[config.mk]
export PLATFORM = ihp-sg13g2
export DESIGN_NAME = split_sync
export DESIGN_NICKNAME = d
export VERILOG_FILES = /design/src/rtl/split_sync.sv
export SDC_FILE = /design/constraint.sdc
export NUM_CORES = 1
export LEC_CHECK = 0
export BUFFER_PORTS_ARGS = -buffer_cell sg13g2_buf_2
export CORE_ASPECT_RATIO = 0.7
export CORE_MARGIN = 22
export CORE_UTILIZATION = 31
export CTS_CLUSTER_DIAMETER = 200
export CTS_CLUSTER_SIZE = 7
export DETAILED_ROUTE_END_ITERATION = 10
export GPL_TIMING_DRIVEN = 0
export PLACE_DENSITY = 0.51
export SLEW_MARGIN = 20
export SYNTH_ARGS = -nofsm -noshare
export SYNTH_HDL_FRONTEND = slang
export SYNTH_SLANG_ARGS = --single-unit
[constraint.sdc]
create_clock -name CLK -period 3.45 [get_ports CLK]
set_input_delay 0.345 -clock CLK [delete_from_list [all_inputs] [get_ports CLK]]
set_output_delay 0.345 -clock CLK [all_outputs]
set_load 0.03 [all_outputs]
[src/rtl/split_sync.sv]
// rtl/split_sync.sv - synchronous 1-to-2 split: joins a data token with a select token, routes to one of two FIFOs
module split_sync #(
  parameter int WIDTH = 9,
  parameter int DEPTH = 2,
  parameter int CNT_W = 16
) (
  input  logic             CLK,
  input  logic             RESET,
  input  logic [WIDTH-1:0] In_data,
  input  logic             In_valid,
  output logic             In_ready,
  input  logic             S_data,
  input  logic             S_valid,
  output logic             S_ready,
  output logic [WIDTH-1:0] Out0_data,
  output logic             Out0_valid,
  input  logic             Out0_ready,
  output logic [WIDTH-1:0] Out1_data,
  output logic             Out1_valid,
  input  logic             Out1_ready,
  output logic [CNT_W-1:0] Out0_count,
  output logic [CNT_W-1:0] Out1_count
);

  localparam int PW = (DEPTH > 1) ? $clog2(DEPTH) : 1;
  localparam int OW = $clog2(DEPTH + 1);

  logic [WIDTH-1:0] mem  [2][DEPTH];
  logic [PW-1:0]    wptr [2];
  logic [PW-1:0]    rptr [2];
  logic [OW-1:0]    occ  [2];
  logic [CNT_W-1:0] cnt  [2];
  logic [1:0]       full;
  logic [1:0]       push;
  logic [1:0]       pop;
  logic [1:0]       out_ready;
  logic             full_s;
  logic             fire;

  // Pointers wrap explicitly so DEPTH need not be a power of two.
  function automatic logic [PW-1:0] nxt(input logic [PW-1:0] p);
    return (p == PW'(DEPTH - 1)) ? '0 : p + 1'b1;
  endfunction

  assign out_ready = {Out1_ready, Out0_ready};
  assign full[0]   = (occ[0] == OW'(DEPTH));
  assign full[1]   = (occ[1] == OW'(DEPTH));
  assign full_s    = S_data ? full[1] : full[0];
  // Readies depend only on registered occupancy, never on downstream ready.
  assign fire      = In_valid & S_valid & ~full_s & ~RESET;
  assign In_ready  = fire;
  assign S_ready   = fire;

  always_comb begin
    push = '0;
    pop  = '0;
    for (int k = 0; k < 2; k++) begin
      push[k] = fire & (S_data == 1'(k));
      pop[k]  = (occ[k] != '0) & out_ready[k];
    end
  end

  always_ff @(posedge CLK) begin
    for (int k = 0; k < 2; k++) begin
      if (push[k]) mem[k][wptr[k]] <= In_data;
    end
  end

  always_ff @(posedge CLK) begin
    if (RESET) begin
      for (int k = 0; k < 2; k++) begin
        wptr[k] <= '0;
        rptr[k] <= '0;
        occ[k]  <= '0;
        cnt[k]  <= '0;
      end
    end else begin
      for (int k = 0; k < 2; k++) begin
        if (push[k]) wptr[k] <= nxt(wptr[k]);
        if (pop[k]) begin
          rptr[k] <= nxt(rptr[k]);
          cnt[k]  <= cnt[k] + 1'b1;
        end
        occ[k] <= occ[k] + OW'(push[k]) - OW'(pop[k]);
      end
    end
  end

  assign Out0_valid = (occ[0] != '0);
  assign Out1_valid = (occ[1] != '0);
  assign Out0_data  = Out0_valid ? mem[0][rptr[0]] : '0;
  assign Out1_data  = Out1_valid ? mem[1][rptr[1]] : '0;
  assign Out0_count = cnt[0];
  assign Out1_count = cnt[1];

endmodule
Word-level counts from Yosys, hierarchy flattened
Memories as Yosys holds them, arrays and structs flattened.
Index checks and enable logic that the tools add are counted.
- bits in registers: 0
- memory bits (writable): 76
- input port bits: 16
- output and inout bits: 54
- word-level logic and storage cells: 95
- memories kept: 5
- $add $sub $neg: 10
- $lt $le $gt $ge: 6
- eq/ne operators: 2
- multiplexer cells: 45
- bitwise gates (word level): 22
- reduce and logical (&&, ||, !) cells: 5
- memories (name ; depth ; bits a word ; rd ports ; clocked after Yosys merged registers in ; wr ports ; line ; RTL):
    mem ; 2 ; 18 ; 2 ; 0 ; 1 ; 28 ; logic [WIDTH-1:0] mem [2][DEPTH];
    cnt ; 2 ; 16 ; 2 ; 0 ; 2 ; 32 ; logic [CNT_W-1:0] cnt [2];
    occ ; 2 ; 2 ; 2 ; 0 ; 2 ; 31 ; logic [OW-1:0] occ [2];
    rptr ; 2 ; 1 ; 2 ; 0 ; 2 ; 30 ; logic [PW-1:0] rptr [2];
    wptr ; 2 ; 1 ; 2 ; 0 ; 2 ; 29 ; logic [PW-1:0] wptr [2];
- operators with widths (cell ; number):
    $mux 9 ; 10
    $mux 18 ; 4
    $add 16x1->16 const B ; 2
    $mux 16 ; 2
    $mux 1 ; 25
    $demux 9 s1 ; 2
    $reduce_or 18->1 ; 1
    $ge 2x2->1 const B ; 4
    $not 1->2 ; 4
    $or 1x1->1 ; 8
    $and 1x1->1 ; 7
    $add 1x1->1 const B ; 4
    $add 2x1->2 ; 2
    $eq 2x2->1 const B ; 2
    $lt 2x1->1 const B ; 2
    $mux 2 ; 2
    $reduce_bool 2->1 ; 2
    $sub 2x1->2 ; 2
    $not 1->1 ; 3
    $logic_and 1x1->1 ; 2

Logic depth before layout (Yosys ltp)
Gate-level depths: netlist of the first run.
- depth after elaboration: 10
- depth in mapped cells: 6
- depth with buffers taken out: 5

Worst setup path after synthesis of the first run
Ideal clock, no wire load.
- path type: input to output
- start point: input RESET
- end point: output S_ready
- data arrival time: 1.043 ns
- slack: 2.062 ns
- stages on the path: 4
- buffers on the path: 2
- cell sequence: buf_8 nand3b_1 nor2_1 buf_1
- word-level cells in the longest chain between the ends: 2
- ends and longest elaborated chain (element ; line ; RTL):
    start, declared ; 8 ; input logic RESET,
    $not 1->1 ; 50 ; assign fire = In_valid & S_valid & ~full_s & ~RESET;
    $and 1x1->1 ; 50 ;
    end, declared ; 14 ; output logic S_ready,
No other way between the ends.

==> results of run 1 <==
==> synth_stat cells <==
cell type	count
nor2b_1	9
nor2_1	33
or3_1	9
a21o_1	1
nor3_1	6
or4_1	1
tiehi	1
o21ai_1	14
or2_1	3
nand2b_2	1
or3_2	2
nor4_1	9
a22oi_1	2
nand2b_1	20
mux2_1	43
xor2_1	6
inv_1	15
buf_4	2
buf_1	13
nand3_1	8
and3_1	1
xnor2_1	12
nand2_1	30
nand4_1	7
or2_2	1
nand3b_1	1
dfrbpq_1	76
a21oi_1	36
buf_8	4
nor3_2	3
and2_1	1
buf_2	1
==> through the flow <==
step | worst slack [ns] | util, % | hold WS, ns
after global routing | 1.483 | 41.65 | 0.2536
after global placement | 2.040 | 37.45 | 0.3026
after floorplan | 2.062 | - | 0.2990
after detailed placement | 1.597 | 38.06 | 0.3094
after CTS | 1.608 | 41.65 | 0.2447
final | 1.649 | 41.65 | 0.2555
==> power groups by stage <==
stage	combinational, mW	clock [mW]	sequential (mW)
floorplan	0.101	0	1.34
global placement	0.135	0	1.34
detailed placement	0.141	0	1.34
CTS	0.143	1.01	1.33
global route	0.158	1.05	1.34
finish	0.140	0.988	1.33
==> worst paths after layout <==
kind / start / depth (start not counted) / slack, ns / endpoint
worst max-delay path: rptr[0][0] / 7 / 1.65 / Out0_data[0]
worst min-delay path: RESET / 4 / 0.26 / wptr[0][0]
worst max register to register: cnt[0][19] / 6 / 2.01 / cnt[0][30]
worst min register to register: mem[0][25] / 1 / 0.31 / mem[0][25]
==> sequential cells by signal, indices dropped and copies added, names as in the netlist <==
register	cells
rptr	2
wptr	2
cnt	32
occ	4
mem	36
==> worst max-delay path, delay by kind of cell (launching register included) <==
family | cells | cell delay, ns
buffers and inverters | 5 | 0.77
flip-flops | 1 | 0.17
AND/OR/NAND/NOR | 1 | 0.10
AO/OA/AOI/OAI | 1 | 0.12
==> kinds of logic (layout without fill, tap and decap cells) <==
kind of cell / count (synthesis) / in the layout
mux: 43 / 43
simple gates: 145 / 145
flops: 76 / 76
buf+inv: 35 / 142
other cells: 1 / 76
compound gates: 53 / 53
xor+xnor: 18 / 18
==> area by class of cell <==
| class | instances | area, sq um | area share, % |
|---|---|---|---|
| clock inverter | 4 | 21.77 | 0.2434 |
| tie | 76 | 551.6 | 6.165 |
| sequential | 76 | 3723 | 41.61 |
| clock buffer | 17 | 749.3 | 8.376 |
| multi-input combinational | 259 | 2845 | 31.80 |
| timing repair buffer | 86 | 747.5 | 8.355 |
| inverter | 15 | 81.65 | 0.9126 |
| buffer | 20 | 226.8 | 2.535 |
==> layer usage <==
layer   wire length [um]  GRT usage [%]
Metal2              7481          12.72
Metal3              6470          9.130
Metal4                51              0
Metal5                 0              0
==> impl_metrics.toml, run 1 <==
[outcome]
outcome = "complete, but fails checks"
violations = "fanout limit"

[synthesis]
syn_inst = 371
synth_warnings = 1
ys_seq_elements = 76
yosys.area_share.xor_xnor_pct = 3.796
synth-simple-area-share_pct = 19.11
netlist_area_sq_mm = 0.006884
synthTopCellsByArea = "dfrbpq_1 54%, mux2_1 11%, a21oi_1 4.7%"
synth_top_area_share_pct = 54.09
synth_comb_area_leader = "simple AND/OR/NAND/NOR gates"
synth_mux_area_share_pct = 11.33
ys_seq_area_share_pct = 54.09
yosysUniqueCellTypes = 32
synth_compound_area_share_pct = 7.089
avgSynthCellArea_sq_um = 18.55
synth_top_cell_by_area = "dfrbpq_1"

[critical_path]
cp_max_fo = 8
cp-start-kind = "flip-flop"
path_cells = "buf_1, buf_1, buf_1, buf_1, nand2_1, a21oi_1, buf_2"
crit_type = "flip-flop to output port"
cp.required_ns = 3.11
cpMaxStageDelayCell = "buf_1"
critical_path_arrival_ns = 1.46
path_common_cell = "buf_1"
critPathMaxStageDelay_ns = 0.20
end_kind = "output port"

[floorplan]
core_region_area_sq_mm = 0.02148
ios = 70
num_rows = 32
die_width_um = 222.1
die_height_um = 168.7
taps = 0
start_util_pct = 32.04
dieArea_sq_mm = 0.03746

[hold_path]
hp-class = "input pin to flip-flop"

[final_layout]
fill_cells = 1301
layout-drive-gt1-share_pct = 17.90
area_growth_syn_to_layout_pct = 29.97
final_cells = 553
layout_common_cells = "76 x dfrbpq_1, 76 x tiehi, 69 x buf_2"
fin_nets = 567
antenna_cells = 0
fin_area_sq_mm = 0.008947

[placement]
dp_hpwl_mm = 11.07
gp_congestion = 0.4883
numPortBuffers = 68
place_area_sq_mm = 0.008176
dp_cells = 532

[clock_network]
cts.clk_slew.worst_paths_ns = 0.03
cts_tree = "done"
postCtsSetupBuffers = 0
cts-resized-gates = 0
cts.sinks = 76
clockBufferDepth = 2
cts_buffers = 17
htree_levels = 4
root_buffer = "buf_8"
clk_latency_ns = 0.29
hold_buffers = 0

[pwr]
ir_drop_uv = 2748
switching_power_uw = 389.7
comb_power_share_pct = 5.7
power_density_mw_per_mm2 = 275.2
leakagePower_nw = 838.7
intPower_mw = 2.071
pwr-share-seq_pct = 54.2
clkPwrFrac_pct = 40.1
p_sw_share_pct = 15.83
power_mw = 2.462

[sta]
finalHoldViolations = 0
grt_setup_unrepaired = "false"
fmax_mhz = 555.2
period_needed_ns = 1.801
drv_fanout = 1
setup_viol = 0
post-route-period-util_pct = 52.21
max-slew-margin-rel_pct = 86.39
skew_ns = 0.003132
maxSlewViolCount = 0
tns_ns = 0
worst_slew_pin_slew_ns = 0.3413

[global_route]
antenna_found_initial = 0
grt_pass1_vias = 3155
overflow = 0
grt_pass1_wl_mm = 22.10
grt_max_degree = 17
grtUsageTotal_pct = 5.370

[detailed_routing]
drtAntennaViolNets = 0
drc = 0
vias = 2855
routedWlPerCell_um = 25.32
drt-vias-per-instance = 5.163
first_pass_iters = 4
drt_iter0_drc = 140
wirelength_mm = 14.00

[run]
drv_cap = 0
Power figures use the tool's default switching activity.
==> inputs of run 2 (changes only) <==
clock period = 1.74 ns   (was 3.45 ns; I/O delays follow)
==> run 2 against run 1 <==
Against the previous run: the run still ends with fanout limit unresolved; count of clock-buffer cells in the layout unchanged; final cell count unchanged; combinational power up 99%; setup slack worse by 1.5 ns; critical endpoint unchanged; design area about the same; clock skew about the same.
==> impl_metrics.toml, run 2 (same netlist as run 1, synthesis figures left out) <==
[outcome]
outcome = "complete, but fails checks"
violations = "fanout limit"

[detailed_routing]
drc = 0
drt-vias-per-instance = 5.157
metal4_length_um = 35
drt-metal2-wl_mm = 7.502
routedWlPerCell_um = 25.32
drt_iter0_drc = 138
drtAntennaViolNets = 0
first_pass_iters = 4
routed-wl-metal3_mm = 6.466
wirelength_mm = 14.00
vias = 2852

[placement]
dp_hpwl_mm = 11.07
gp_congestion = 0.4883
numPortBuffers = 68

[clock_network]
root_buffer = "buf_8"
cts_buffers = 17
cts.sinks = 76
clk_latency_ns = 0.29
clockBufferDepth = 2
cts_tree = "done"
htree_levels = 4
cts.clk_slew.worst_paths_ns = 0.03
postCtsSetupBuffers = 0

[sta]
fmax_mhz = 641.6
max-slew-margin-rel_pct = 86.39
period_needed_ns = 1.559
post-route-period-util_pct = 89.58
grt_setup_unrepaired = "false"
finalHoldViolations = 0
maxSlewViolCount = 0
worst_slew_pin_slew_ns = 0.3413
setup_viol = 0
skew_ns = 0.003131
drv_fanout = 1
tns_ns = 0

[pwr]
power_density_mw_per_mm2 = 545.3
leakagePower_nw = 838.9
power_mw = 4.881
switching_power_uw = 772.9
clkPwrFrac_pct = 40.1
pwr-share-seq_pct = 54.2
intPower_mw = 4.107
ir_drop_uv = 3623
comb_power_share_pct = 5.7
p_sw_share_pct = 15.83

[critical_path]
critical_path_arrival_ns = 1.38
critPathMaxStageDelay_ns = 0.18
startpoint = "rptr[0][0]"
path_cells = "buf_1, buf_1, buf_1, buf_2, nand2_1, a21oi_1, buf_2"
cp_max_fo = 8
end_kind = "output port"
cp-start-kind = "flip-flop"
reg2reg_from = "cnt[0][19]"
cp.required_ns = 1.57
endpoint = "Out0_data[0]"
reg2reg_slack_ns = 0.30
reg2reg_to = "cnt[0][30]"
path_common_cell = "buf_1"
worst_r2r_path_depth = 6
cpMaxStageDelayCell = "buf_1"
crit_type = "flip-flop to output port"

[floorplan]
die_width_um = 222.1
ios = 70
core_region_area_sq_mm = 0.02148
die_height_um = 168.7
dieArea_sq_mm = 0.03746
start_util_pct = 32.04
num_rows = 32
taps = 0

[final_layout]
antenna_cells = 0
layout-drive-gt1-share_pct = 18.26
largest_reg_flops = 36
final_util_pct = 41.66
area_growth_syn_to_layout_pct = 30.02
fin_nets = 567
layout_common_cells = "76 x dfrbpq_1, 76 x tiehi, 71 x buf_2"

[global_route]
grt_max_degree = 17
grtUsageTotal_pct = 5.370
antenna_found_initial = 0
grt_pass1_vias = 3155
overflow = 0
grt_pass1_wl_mm = 22.10

[run]
drv_cap = 0

[hold_path]
hp-class = "input pin to flip-flop"
## run 2: area by class of cell
| class | instances | area (sq um) |
|---|---|---|
| buffer | 20 | 226.8 |
| clock buffer | 17 | 749.3 |
| clock inverter | 4 | 21.77 |
| fill | 1299 | 12530 |
| inverter | 15 | 81.65 |
| multi-input combinational | 259 | 2845 |
| sequential | 76 | 3723 |
| tie | 76 | 551.6 |
| timing repair buffer | 86 | 751.2 |
## run 2: per-layer routing
layer,track usage [%],up-vias,part of all wire (%)
Metal3,9.130,14,46
Metal5,0,-,0
Metal1,-,1611,-
Metal2,12.72,1227,54
Metal4,0,0,0.25
## run 2: critical path, delay by kind of cell, from the launching register on
family                 cells  cell delay [ns]
AOI/OAI and AO/OA          1             0.11
buffers and inverters      5             0.72
DFF                        1             0.17
and+or+nand+nor            1             0.08
## run 2: repair_timing
action | CTS | global route
resized for setup | 0 | 2
hold buffers | 0 | 0
setup endpoints to repair | 0 | 11
## run 2: power groups by stage
stage	Combinational, mW	Clock, mW	Sequential (mW)
after floorplan	0.200	0	2.65
after global placement	0.267	0	2.66
after detailed placement	0.280	0	2.67
after CTS	0.283	2.01	2.65
after global routing	0.315	2.08	2.66
final	0.278	1.96	2.65
## run 2: metrics by stage
step	worst slack [ns]	hold slack [ns]	std cells	cell area (sq um)
6_report	0.1813	0.08454	553	8950
5_1_grt	0.03693	0.08257	553	8950
4_1_cts	0.06945	0.07369	553	8947
3_5_place_dp	0.05769	0.3094	532	8176
3_3_place_gp	0.4785	0.3026	514	8045
2_1_floorplan	0.5283	0.2990	446	7428
## run 2: how the worst min path moves through the flow
| stage | startpoint | end | slack [ns] | cells after the start |
|---|---|---|---|---|
| 4_1_cts | RESET | wptr[0][0] | 0.07 | 4 |
| 3_3_place_gp | cnt[0][31] | cnt[0][31] | 0.30 | 2 |
| 6_report | RESET | wptr[0][0] | 0.08 | 4 |
| 5_1_grt | In_data[7] | mem[0][25] | 0.08 | 2 |
| 2_1_floorplan | mem[0][0] | mem[0][0] | 0.30 | 1 |
| 3_5_place_dp | cnt[0][31] | cnt[0][31] | 0.31 | 2 |
==> inputs of run 3 (changes only) <==
BUFFER_PORTS_ARGS = -buffer_cell sg13g2_buf_4   (was -buffer_cell sg13g2_buf_2)
SKIP_LAST_GASP = 1   (was default)
==> run 3 against run 2 <==
Against the previous run: maximum frequency shrank 1.8%; wire length grew 0.46%; clock power is essentially flat; first-iteration DRC count shrank 12%; largest cell class unchanged; clock skew grew 0.0014 ns; the run still ends with fanout limit unresolved; utilization grew 1.7 points; final cell count is the same; sequential power is essentially flat; setup slack lost 0.028 ns; worst hold slack is essentially flat.
==> impl_metrics.toml, run 3 (same netlist as run 1, synthesis figures left out) <==
[sta]
worst_slew_pin_slew_ns = 0.3140
skew_ns = 0.004550
tns_ns = 0
grt_setup_unrepaired = "false"
finalHoldViolations = 0
drv_fanout = 1
maxSlewViolCount = 0
post-route-period-util_pct = 91.18
period_needed_ns = 1.587
fmax_mhz = 630.3
max-slew-margin-rel_pct = 87.48
setup_viol = 0

[critical_path]
path_common_cell = "buf_1"
end_kind = "output port"
critical_path_arrival_ns = 1.41
crit_type = "flip-flop to output port"
cpMaxStageDelayCell = "buf_1"
crit_family = "buffers and inverters"
cp.buffers_inverters = 5
critPathMaxStageDelay_ns = 0.20
cp-start-kind = "flip-flop"
path_cells = "buf_1, buf_1, buf_1, buf_1, nand2_1, a21oi_1, buf_4"
cp.required_ns = 1.57
cp_max_fo = 8

[detailed_routing]
drt-vias-per-instance = 5.268
drc = 0
drt_iter0_drc = 122
first_pass_iters = 4
drtAntennaViolNets = 0
routedWlPerCell_um = 25.44
vias = 2913
wirelength_mm = 14.07

[global_route]
grt_max_degree = 17
grtUsageTotal_pct = 5.388
grt_pass1_vias = 3189
grt_pass1_wl_mm = 22.32
overflow = 0
antenna_found_initial = 0

[floorplan]
dieArea_sq_mm = 0.03746
die_height_um = 168.7
ios = 70
start_util_pct = 32.04
die_width_um = 222.1
core_region_area_sq_mm = 0.02148
taps = 0
num_rows = 32

[final_layout]
largest_reg_flops = 36
fin_nets = 567
multiInputGateArea_sq_mm = 0.002845
fill_cells = 1275
layout-drive-gt1-share_pct = 18.08
ff_latch_area_sq_mm = 0.003723
area_growth_syn_to_layout_pct = 35.37
antenna_cells = 0
layout_common_cells = "76 x dfrbpq_1, 76 x tiehi, 70 x buf_4"
fin_area_sq_mm = 0.009319

[clock_network]
postCtsSetupBuffers = 0
cts_tree = "done"
htree_levels = 4
clockBufferDepth = 2
root_buffer = "buf_8"
cts_buffers = 17
clk_latency_ns = 0.29
cts.sinks = 76
cts.clk_slew.worst_paths_ns = 0.03

[placement]
numPortBuffers = 68
gp_congestion = 0.4874
dp_hpwl_mm = 11.03
place_area_sq_mm = 0.008546

[pwr]
leakagePower_nw = 824.5
power_mw = 4.914
power_density_mw_per_mm2 = 527.3
ir_drop_uv = 5066

[outcome]
violations = "fanout limit"
outcome = "complete, but fails checks"

[run]
drv_cap = 0

[hold_path]
hp-class = "input pin to flip-flop"
## run 3: area by class of cell
class	count	area share (%)
sequential	76	39.95
multi-input combinational	259	30.53
timing repair buffer	86	12.01
tie	76	5.919
clock inverter	4	0.2336
clock buffer	17	8.041
buffer	20	2.434
inverter	15	0.8762
## run 3: power breakdown
group          internal, mW  switching, mW  total [mW]
clock                  1.38          0.590        1.97
sequential             2.59         0.0590        2.65
combinational         0.155          0.140       0.296
## run 3: worst paths after layout
| check | startpoint | end | slack, ns | cells past startpoint |
|---|---|---|---|---|
| hold reg to reg | mem[0][18] | mem[0][18] | 0.32 | 1 |
| setup reg to reg | cnt[0][19] | cnt[0][31] | 0.33 | 6 |
| hold / removal | RESET | wptr[0][0] | 0.08 | 4 |
| setup / recovery | rptr[0][0] | Out0_data[4] | 0.15 | 7 |
## run 3: per-stage QoR
step,utilization (%),hold WS [ns],setup WS [ns],instances
floorplan,-,0.2990,0.5283,446
global placement,39.17,0.3083,0.4601,514
detailed placement,39.78,0.3111,0.04607,532
CTS,43.37,0.07067,0.04630,553
global route,43.38,0.06504,0.008385,553
finish,43.38,0.08497,0.1535,553
## run 3: repair_timing
item	in CTS	in global routing
endpoints found under the setup margin	0	7
hold buffers	0	0
gates resized for setup	0	1
hold endpoints to repair	0	0
## run 3: layer usage
metal | global-route usage (%) | routed length [um] | vias to the layer above
Metal2 | 13.24 | 7581 | 1282
Metal4 | 0 | 54 | 0
Metal3 | 8.787 | 6432 | 19
Metal1 | - | - | 1612
Metal5 | 0 | 0 | -
## run 3: worst reg2reg max path, stage by stage (launching register included)
cell      delay (ns)
dfrbpq_1        0.23
nand4_1         0.31
or4_1           0.27
buf_4           0.09
buf_1           0.14
or3_1           0.17
a21oi_1         0.07
